===== config.mk =====
export PLATFORM = ihp-sg13g2
export DESIGN_NAME = pc_stack
export DESIGN_NICKNAME = d
export VERILOG_FILES = /design/src/rtl/pc_stack.sv
export SDC_FILE = /design/constraint.sdc
export NUM_CORES = 1
export LEC_CHECK = 0
export BUFFER_PORTS_ARGS = -buffer_cell sg13g2_buf_4
export CAP_MARGIN = 40
export CELL_PAD_IN_SITES_DETAIL_PLACEMENT = 1
export CELL_PAD_IN_SITES_GLOBAL_PLACEMENT = 1
export CORE_MARGIN = 30
export CORE_UTILIZATION = 53
export DETAILED_ROUTE_END_ITERATION = 16
export PLACE_DENSITY_LB_ADDON = 0.1
export SLEW_MARGIN = 40
export SYNTH_ARGS = -nofsm -noshare
export SYNTH_HDL_FRONTEND = slang
export SYNTH_SLANG_ARGS = --single-unit

===== constraint.sdc =====
create_clock -name clk -period 4.4 [get_ports clk]
set_input_delay 0.66 -clock clk [delete_from_list [all_inputs] [get_ports clk]]
set_output_delay 0.66 -clock clk [all_outputs]
set_load 0.01 [all_outputs]

===== src/rtl/pc_stack.sv =====
// ----------------------------------------------------------------------------
// pc_stack
//   Program-counter stack for the sequencer. Each call level holds one PC.
//   The PC of the active level goes to instruction fetch. Increment,
//   absolute jump, signed relative branch, call and return each complete in
//   one cycle. Overflow and underflow raise a sticky error. The error keeps
//   the code of the first cause until it is cleared.
//
//   Ports
//     clk           single clock; all state changes on its rising edge
//     rst           synchronous active-high reset; wins over every command
//     pc_inc        PC += 1
//     pc_set        PC = pc_set_value
//     pc_set_value  absolute jump / call target
//     pc_rel        PC += sign-extended pc_offset
//     pc_offset     two's-complement branch offset
//     pc_call       save PC+1 at this level, go up one level at pc_set_value
//     pc_ret        drop back one level (return address already in place)
//     err_clr       clear sticky error and its code
//     pc_out        active PC, bank[lvl] (combinational from registers)
//     lvl           current level index
//     full, empty   lvl at top / bottom
//     err, err_code sticky error flag; cause 01 overflow, 10 underflow
//
//   Command priority: call > ret > set > rel > inc.
// ----------------------------------------------------------------------------
module pc_stack #(
   parameter int                     PC_WIDTH     = 9,
   parameter int                     DEPTH        = 8,
   parameter int                     OFF_WIDTH    = 6,
   parameter logic [PC_WIDTH-1:0]    RESET_VECTOR = '0,
   localparam int                    LVL_W        = $clog2(DEPTH)
) (
   input  logic                 clk,
   input  logic                 rst,
   input  logic                 pc_inc,
   input  logic                 pc_set,
   input  logic [PC_WIDTH-1:0]  pc_set_value,
   input  logic                 pc_rel,
   input  logic [OFF_WIDTH-1:0] pc_offset,
   input  logic                 pc_call,
   input  logic                 pc_ret,
   input  logic                 err_clr,
   output logic [PC_WIDTH-1:0]  pc_out,
   output logic [LVL_W-1:0]     lvl,
   output logic                 full,
   output logic                 empty,
   output logic                 err,
   output logic [1:0]           err_code
);

   localparam logic [1:0] ERR_NONE = 2'b00;
   localparam logic [1:0] ERR_OVF  = 2'b01;
   localparam logic [1:0] ERR_UNF  = 2'b10;

   logic [PC_WIDTH-1:0] bank [DEPTH];
   logic [LVL_W-1:0]    lvl_q;
   logic                err_q;
   logic [1:0]          err_code_q;

   logic [PC_WIDTH-1:0] pc_cur;
   logic [PC_WIDTH-1:0] off_ext;
   logic                ovf;
   logic                unf;

   assign pc_cur   = bank[lvl_q];
   assign pc_out   = pc_cur;
   assign lvl      = lvl_q;
   assign full     = (lvl_q == LVL_W'(DEPTH-1));
   assign empty    = (lvl_q == '0);
   assign err      = err_q;
   assign err_code = err_code_q;

   // Casting the signed offset to the PC width sign-extends it. Two's-complement
   // addition modulo 2^PC_WIDTH then wraps correctly in both directions.
   assign off_ext = PC_WIDTH'($signed(pc_offset));

   // A ret that loses to a call is not executed, so it cannot underflow.
   assign ovf = pc_call && full;
   assign unf = !pc_call && pc_ret && empty;

   always_ff @(posedge clk) begin
      if (rst) begin
         for (int i = 0; i < DEPTH; i++) begin
            bank[i] <= RESET_VECTOR;
         end
         lvl_q      <= '0;
         err_q      <= 1'b0;
         err_code_q <= ERR_NONE;
      end else begin
         if (pc_call) begin
            if (!full) begin
               bank[lvl_q]                <= pc_cur + PC_WIDTH'(1);
               bank[lvl_q + LVL_W'(1)]    <= pc_set_value;
               lvl_q                      <= lvl_q + LVL_W'(1);
            end
         end else if (pc_ret) begin
            if (!empty) begin
               lvl_q <= lvl_q - LVL_W'(1);
            end
         end else if (pc_set) begin
            bank[lvl_q] <= pc_set_value;
         end else if (pc_rel) begin
            bank[lvl_q] <= pc_cur + off_ext;
         end else if (pc_inc) begin
            bank[lvl_q] <= pc_cur + PC_WIDTH'(1);
         end

         // A new error beats a simultaneous clear. Without a clear, the code
         // of the first error is kept.
         if (ovf || unf) begin
            err_q <= 1'b1;
            if (err_clr || !err_q) begin
               err_code_q <= ovf ? ERR_OVF : ERR_UNF;
            end
         end else if (err_clr) begin
            err_q      <= 1'b0;
            err_code_q <= ERR_NONE;
         end
      end
   end

endmodule


==> impl_metrics.toml, run 1 <==
[route]
drc_errors = 0
wl_mm = 22.6
routedLengthmetal2_mm = 11.5
firstDrtPassIters = 4
dr_wl_metal3_mm = 10.0
wl_metal4_um = 989
drt_iter0_drc = 270
drt.antenna.violating_nets = 0
wire_per_inst_um = 33.6
viasPerCell = 6.87
vias = 4612

[sta]
min_period_ps = 2800
tns_ps = 0
relSlewSlack = 0.698
worst_pin_slew_ps = 757
drv_fanout = 1
worst_hold_slack_ps = 297
rsz0062_at_grt = "no"
drv_slew = 0
finClkSkew_ps = 5.34
finalHoldViolations = 0
post-route-period-util = 0.636
fmax_mhz = 357
finalSetupViolations = 0

[grt]
globalRouteOverflowTotal = 0
grt_max_degree = 17
grt_usage = 0.0848
grt_pass1_vias = 4808
antenna_found_initial = 0
grt_pass1_wl_mm = 34.7

[logic_synthesis]
netlist_instances = 542
muxShareOfSynthArea = 0.101
seq_area_frac_synth = 0.440
synth_cell_types = 36
netlist_area_um2 = 9020
synth_comb_area_leader = "compound AO/OA/AOI/OAI gates"
synth_warnings = 1
ys_ff_latch = 81
synthXorXnorAreaFrac = 0.0209
synth-compound-area-share = 0.205
yosys.area_share.simple = 0.157
syn_area_per_cell_um2 = 16.6

[place]
place_congestion = 0.505
dp.final_hpwl_mm = 17.6
placed_cell_area_um2 = 9860
place.port_buffers = 39

[clock_network]
clkLatencyLatePin_ps = 340
ctsHoldBuffers = 0
cts_tree = "built"
clock_path_buffers = 2
path_clk_slew_ps = 40
cts_root_buf = "buf_4"
cts_max_level = 4
clock_sinks = 81
ctsResizeCount = 0
cts_made_buffers = 17
post-cts-setup-buffers = 0

[setup_path]
worst_setup_path_start_kind = "register"
critPathKind = "register to register"
end_kind = "register"
critPathMaxFanout = 8
required_ps = 4610
cp_data_arrival_time_ps = 3010

[floorplan]
die_area_um2 = 36300
die_y_um = 190
core_area_um2 = 16700
start_util = 0.539
fp.dieW_um = 190
pin_count = 40
rows = 34
tap_cells = 0

[run_status]
status = "finished, violations left"
violations = "max-fanout violations"

[hold_path]
hp-class = "register to register"

[job]
drv_cap = 0

[finish]
n_antenna_cell = 0
final_core_utilization = 0.618
layout-drive-gt1-share = 0.0924
num-nets-final = 681
syn_to_final_growth_pct = 14.6
postLayoutCellArea_um2 = 10300

[power_and_ir_drop]
p_per_area_nw_per_um2 = 174
total_power_mw = 1.80
p_leak_nw = 386
peakVddDrop_uv = 5510
cells in the final DEF (no fill, tap or decap):
cell / n
nor3_1: 18
nand2b_1: 6
xnor2_1: 11
tiehi: 81
mux4_1: 19
nand2_1: 42
buf_8: 16
dfrbpq_1: 81
xor2_1: 2
a22oi_1: 69
mux2_2: 1
nor2b_1: 10
a21o_1: 11
or3_1: 2
a21oi_1: 14
buf_1: 37
nand3b_1: 5
nand4_1: 2
nor2_1: 21
mux2_1: 9
nor2_2: 1
inv_1: 34
a21oi_2: 1
and3_1: 6
o21ai_1: 77
nand3_1: 23
or4_1: 1
nor4_1: 5
a221oi_1: 8
buf_4: 40
and3_2: 2
or2_1: 3
and2_1: 12
nor3_2: 1
cells in the mapped netlist (all sizes together):
cell | n | area, um^2
a21o | 11 | 140
a21oi | 15 | 142
a221oi | 8 | 116
a22oi | 69 | 749
and2 | 12 | 109
and3 | 8 | 102
buf | 59 | 575
dfrbpq | 81 | 3970
inv | 19 | 103
mux2 | 10 | 183
mux4 | 19 | 724
nand2 | 42 | 305
nand2b | 6 | 54.4
nand3 | 23 | 209
nand3b | 5 | 63.5
nand4 | 2 | 21.8
nor2 | 22 | 163
nor2b | 10 | 90.7
nor3 | 19 | 180
nor4 | 5 | 54.4
o21ai | 77 | 699
or2 | 3 | 27.2
or3 | 2 | 25.4
or4 | 1 | 14.5
tiehi | 1 | 7.26
xnor2 | 11 | 160
xor2 | 2 | 29.0
final timing paths:
path / startpoint / end / slack [ps] / depth (start not counted)
max: register / bank[1][6]$_DFFE_PP_ / 1600 / 10
min: bank[0][3]$_DFFE_PP_ / bank[0][3]$_DFFE_PP_ / 300 / 2
max reg2reg: register / bank[1][6]$_DFFE_PP_ / 1600 / 10
min reg2reg: bank[0][3]$_DFFE_PP_ / bank[0][3]$_DFFE_PP_ / 300 / 2
per-layer routing:
layer,part of all wire,vias up,GRT usage
Metal4,0.044,0,0.000368
Metal3,0.44,135,0.133
Metal5,0,-,0
Metal1,-,2231,-
Metal2,0.51,2246,0.215
sequential cells by signal, summed over array words and instances (netlist names), named ones only:
signal and flops:
bank 72, lvl 3, err_code 2, err 1
final cells by class:
cell class / count / area (um^2)
multi-input cells: 382 / 4360
clock inverters: 15 / 81.6
clock buffers: 17 / 392
tie cells: 81 / 588
flip-flops and latches: 81 / 3970
fillers: 1104 / 6390
repair buffers: 76 / 835
inverters: 19 / 103
power by group:
group / internal, mW / switching [mW] / total (mW)
registers: 1.04 / 0.0145 / 1.05
clock network: 0.284 / 0.208 / 0.492
logic: 0.106 / 0.154 / 0.260
kinds of logic (layout without fill, tap and decap cells):
logic type                Yosys count  count (layout)
AOI/OAI and AO/OA                 180             180
buffers and inverters              78             127
xor gates and xnor gates           13              13
DFF                                81              81
other                               1              81
and+or+nand+nor                   160             160
muxes                              29              29
through the flow:
stage	cells	worst slack (ps)
2_1_floorplan	622	2300
3_3_place_gp	639	1820
3_5_place_dp	639	1670
4_1_cts	671	1630
5_1_grt	671	1440
6_report	671	1600
critical path, cell delays in order, from the launching register on:
cell and delay, ps:
dfrbpq_1 310, buf_1 270, mux4_1 290, mux2_1 220
a22oi_1 140, nand3_1 160, a221oi_1 340, mux2_1 180
a221oi_1 90, o21ai_1 440, a21o_1 230
(Power assumes the default switching activity.)
==> run 2: changes to the inputs <==
--- a/config.mk
+++ b/config.mk
@@ -10,7 +10,7 @@
 export CELL_PAD_IN_SITES_DETAIL_PLACEMENT = 1
 export CELL_PAD_IN_SITES_GLOBAL_PLACEMENT = 1
 export CORE_MARGIN = 30
-export CORE_UTILIZATION = 53
+export CORE_UTILIZATION = 44
 export DETAILED_ROUTE_END_ITERATION = 16
 export PLACE_DENSITY_LB_ADDON = 0.1
 export SLEW_MARGIN = 40
==> constraint.sdc (replaced) <==
create_clock -name clk -period 2.4 [get_ports clk]
set_input_delay 0.36 -clock clk [delete_from_list [all_inputs] [get_ports clk]]
set_output_delay 0.36 -clock clk [all_outputs]
set_load 0.01 [all_outputs]
==> impl_metrics.toml, run 2 (synthesized netlist as in run 1, its figures left out) <==
[run_status]
status = "finished, violations left"
violations = "max-fanout violations"

[grt]
globalRouteOverflowTotal = 0
grt_max_degree = 17
grt_pass1_wl_mm = 35.5
grt_usage = 0.0754
antenna_found_initial = 0
grt_pass1_vias = 4806

[place]
placed_cell_area_um2 = 10100
dp_slack_ps = -145
dp.final_hpwl_mm = 18.7
place_congestion = 0.506
place.port_buffers = 39

[sta]
layout_setup_ws_ps = 179
post-route-period-util = 0.925
rsz0062_at_grt = "no"
min_period_ps = 2220
finClkSkew_ps = 5.23
worst_hold_slack_ps = 255
worst_pin_slew_ps = 512
relSlewSlack = 0.796
finalSetupViolations = 0
fmax_mhz = 450
drv_slew = 0
finalHoldViolations = 0
drv_fanout = 1

[power_and_ir_drop]
peakVddDrop_uv = 4960
p_leak_nw = 556
netSwitchingFraction = 0.199
clkPwrFrac = 0.380
pwr-share-comb = 0.125
pwr-share-seq = 0.494
total_power_mw = 3.90
p_per_area_nw_per_um2 = 357
p_switching_mw = 0.778
p_int_mw = 3.13

[floorplan]
core_area_um2 = 19900
die_y_um = 203
die_area_um2 = 41300
pin_count = 40
start_util = 0.452
fp.dieW_um = 203
tap_cells = 0
rows = 37

[setup_path]
critPathKind = "register to register"
required_ps = 2580
max_stage_delay_ps = 300
cpMostUsedCell = "a221oi_1"
critPathMaxFanout = 8
critPathTopFamily = "compound AO/OA/AOI/OAI gates"
cp_cell_sequence = "mux4_1 > mux2_2 > a22oi_1 > nand3_1 > a221oi_1 > buf_1 > nand2_1 > a221oi_1 > o21ai_1 > buf_2 > a21o_1"
crit_buf_inv = 2
cp_data_arrival_time_ps = 2400
cp_slowest_cell = "mux4_1"
worst_setup_path_start_kind = "register"
end_kind = "register"

[hold_path]
hp-class = "input pin to register"

[job]
drv_cap = 0

[route]
wl_metal4_um = 892
dr_wl_metal3_mm = 10.4
drt_iter0_drc = 294
drc_errors = 0
firstDrtPassIters = 4
wl_mm = 23.2
wire_per_inst_um = 33.2
vias = 4634
viasPerCell = 6.63
routedLengthmetal2_mm = 11.9
drt.antenna.violating_nets = 0

[clock_network]
clkLatencyLatePin_ps = 300
clock_path_buffers = 2
path_clk_slew_ps = 30
clock_sinks = 81
cts_made_buffers = 17
cts_tree = "built"
cts_root_buf = "buf_8"
ctsHoldBuffers = 0
cts_max_level = 4

[finish]
layout_common_cells = "tiehi (81), dfrbpq_1 (78), o21ai_1 (77)"
layout-drive-gt1-share = 0.109
postLayoutCellArea_um2 = 10900
largest_reg_flops = 72
syn_to_final_growth_pct = 21.4
largest-register = "bank"
num-nets-final = 709
final_common_cell = "tiehi"
fillers = 1344
n_antenna_cell = 0
## run 2: cell types whose count changed in the layout (fill, tap and decap cells not counted), sizes merged
cell / delta
buf: +28
## run 2: worst reg2reg max path, stage by stage, from the launching register on
cell and delay, ps:
dfrbpq_2 270, mux4_1 300, mux2_2 200, a22oi_1 120
nand3_1 180, a221oi_1 250, buf_1 160, nand2_1 60
a221oi_1 210, o21ai_1 110, buf_2 130, a21o_1 130
## run 2: timing repair
item                                    CTS  global route
setup buffers                             1             0
resized for setup                         4             7
endpoints found under the setup margin   22            35
pin swaps                                 1             1
## run 2: layout make-up
type,instances,area (um^2),share of cell area
Clock inverter,15,81.6,0.00746
Clock buffer,17,749,0.0685
Multi-Input combinational cell,382,4360,0.399
Timing Repair Buffer,104,1080,0.0988
Inverter,19,103,0.00945
Tie cell,81,588,0.0537
Sequential cell,81,3970,0.363
## run 2: stage by stage
| step | TNS (ps) | utilization | cells |
|---|---|---|---|
| floorplan | 0 | - | 622 |
| global placement | -238 | 0.505 | 666 |
| detailed placement | -1050 | 0.505 | 666 |
| CTS | 0 | 0.548 | 699 |
| global route | 0 | 0.549 | 699 |
| finish | 0 | 0.549 | 699 |
## run 2: path summary, 6_finish.rpt
kind / slack (ps) / cells after the start / to / from
max: 180 / 11 / bank[6][6]$_DFFE_PP_ / register
min: 250 / 3 / bank[4][0]$_DFFE_PP_ / pc_set_value[0]
max reg2reg: 180 / 11 / bank[6][6]$_DFFE_PP_ / register
min reg2reg: 300 / 2 / bank[0][7]$_DFFE_PP_ / bank[0][7]$_DFFE_PP_
## run 2: power by group through the flow
stage	logic (mW)	registers (mW)	clock network, mW
2_1_floorplan	0.348	1.93	0
3_3_place_gp	0.470	1.94	0
3_5_place_dp	0.481	1.95	0
6_report	0.489	1.93	1.48
5_1_grt	0.535	1.93	1.57
4_1_cts	0.486	1.93	1.50
## run 2: routing by layer
layer   part of all wire  global-route usage
Metal3              0.45               0.117
Metal5                 0                   0
Metal2              0.51               0.189
Metal4             0.038             0.00252
==> run 3: changes to the inputs <==
--- a/config.mk
+++ b/config.mk
@@ -10,7 +10,7 @@
 export CELL_PAD_IN_SITES_DETAIL_PLACEMENT = 1
 export CELL_PAD_IN_SITES_GLOBAL_PLACEMENT = 1
 export CORE_MARGIN = 30
-export CORE_UTILIZATION = 44
+export CORE_UTILIZATION = 49
 export DETAILED_ROUTE_END_ITERATION = 16
 export PLACE_DENSITY_LB_ADDON = 0.1
 export SLEW_MARGIN = 40
==> constraint.sdc (replaced) <==
create_clock -name clk -period 2.3 [get_ports clk]
set_input_delay 0.345 -clock clk [delete_from_list [all_inputs] [get_ports clk]]
set_output_delay 0.345 -clock clk [all_outputs]
set_load 0.01 [all_outputs]
==> impl_metrics.toml, run 3 (synthesized netlist as in run 1, its figures left out) <==
[floorplan]
tap_cells = 0
start_util = 0.503
rows = 35
core_area_um2 = 17900
pin_count = 40
fp.dieW_um = 196
die_y_um = 196
die_area_um2 = 38300

[sta]
drv_slew = 0
finClkSkew_ps = 6.11
drv_fanout = 1
finalSetupViolations = 0
tns_ps = 0
worst_pin_slew_ps = 758
fmax_mhz = 455
post-route-period-util = 0.956
rsz0062_at_grt = "no"
finalHoldViolations = 0
relSlewSlack = 0.698
min_period_ps = 2200

[grt]
grt_pass1_wl_mm = 36.0
antenna_found_initial = 0
grt_pass1_vias = 4794
globalRouteOverflowTotal = 0
grt_max_degree = 17
grt_usage = 0.0826

[finish]
fillers = 1203
syn_to_final_growth_pct = 18.2
largest_reg_flops = 72
final_common_cell = "tiehi"
postLayoutCellArea_um2 = 10700
num-nets-final = 717
multiInputGateArea_um2 = 4370
n_antenna_cell = 0
layout-drive-gt1-share = 0.109
layout_common_cells = "tiehi (81), dfrbpq_1 (80), o21ai_1 (77)"
final_cells = 707
largest-register = "bank"
final-seq-area_um2 = 3970

[place]
place_congestion = 0.518
place.port_buffers = 39
placed_cell_area_um2 = 10100
dp.cells = 674
dp.final_hpwl_mm = 18.5

[setup_path]
required_ps = 2520
max_stage_delay_ps = 260
crit_buf_inv = 3
end_kind = "register"
cp_cell_sequence = "buf_8 > mux4_1 > mux2_1 > a22oi_1 > nand3_1 > a221oi_1 > buf_2 > nand2_1 > a221oi_1 > o21ai_1 > buf_2 > mux2_1"
critPathTopFamily = "compound AO/OA/AOI/OAI gates"
regToRegSetupSlack_ps = 100
r2r_end = "bank[0][6]$_DFFE_PP_"
worst_setup_path_start_kind = "register"
critPathMaxFanout = 8
cp_slowest_cell = "mux4_1"
reg2reg_depth = 12
critPathKind = "register to register"
cp_data_arrival_time_ps = 2420

[power_and_ir_drop]
p_per_area_nw_per_um2 = 328
total_power_mw = 3.49
peakVddDrop_uv = 5670
p_leak_nw = 437

[clock_network]
cts_tree = "built"
clock_sinks = 81
clkLatencyLatePin_ps = 340
clock_path_buffers = 2
cts_root_buf = "buf_4"
cts_max_level = 4
path_clk_slew_ps = 40
cts_made_buffers = 17

[route]
wire_per_inst_um = 33.5
drt_iter0_drc = 382
wl_mm = 23.7
drc_errors = 0
viasPerCell = 6.62
firstDrtPassIters = 4
vias = 4678
drt.antenna.violating_nets = 0

[hold_path]
hp-class = "input pin to register"
min_from = "pc_set_value[0]"
hold-path-cell-count = 3
min_to = "bank[5][0]$_DFFE_PP_"

[job]
drv_cap = 0

[run_status]
status = "finished, violations left"
violations = "max-fanout violations"
-- run 3: power breakdown --
part | internal [mW] | switching [mW]
sequential | 1.98 | 0.0284
clock | 0.544 | 0.411
combinational | 0.221 | 0.304
total | 2.75 | 0.743
-- run 3: worst max-delay path by stage --
stage,startpoint,end,slack (ps),cells after the start
after floorplan,register,bank[6][6]$_DFFE_PP_,340,12
after global placement,register,bank[0][6]$_DFFE_PP_,-30,11
after detailed placement,register,bank[0][6]$_DFFE_PP_,-110,11
after CTS,register,bank[0][6]$_DFFE_PP_,0.6,12
after global routing,register,bank[0][6]$_DFFE_PP_,8,13
final,register,bank[0][6]$_DFFE_PP_,100,12
-- run 3: per-stage QoR --
step | hold WS (ps) | setup slack, ps | utilization
finish | 238 | 101 | 0.595
global route | 216 | 7.98 | 0.595
CTS | 227 | 0.643 | 0.592
detailed placement | 289 | -107 | 0.566
global placement | 281 | -28.5 | 0.566
floorplan | 266 | 341 | -
-- run 3: final cells by class --
cell class | instances | area share
multi-input combinational | 382 | 0.411
clock buffer | 17 | 0.0368
timing repair buffer | 112 | 0.108
inverter | 19 | 0.00971
sequential | 81 | 0.373
tie | 81 | 0.0552
clock inverter | 15 | 0.00766
-- run 3: tightest hold or removal path: stages --
cell     delay [ps]
buf_4            70
a22oi_1          80
o21ai_1          50
-- run 3: layer usage --
| metal | wire (um) | share of wire | global-route usage | up-vias |
|---|---|---|---|---|
| Metal5 | 132 | 0.0056 | 0.00126 | - |
| Metal4 | 1250 | 0.053 | 0.00319 | 7 |
| Metal3 | 10400 | 0.44 | 0.125 | 135 |
| Metal2 | 12000 | 0.50 | 0.210 | 2234 |
| Metal1 | - | - | - | 2302 |
-- run 3: what timing repair did --
item,in CTS,in global routing
resized for setup,1,9
setup endpoints to repair,20,33
hold buffers,0,0
setup buffers,0,1
pin swaps,0,4
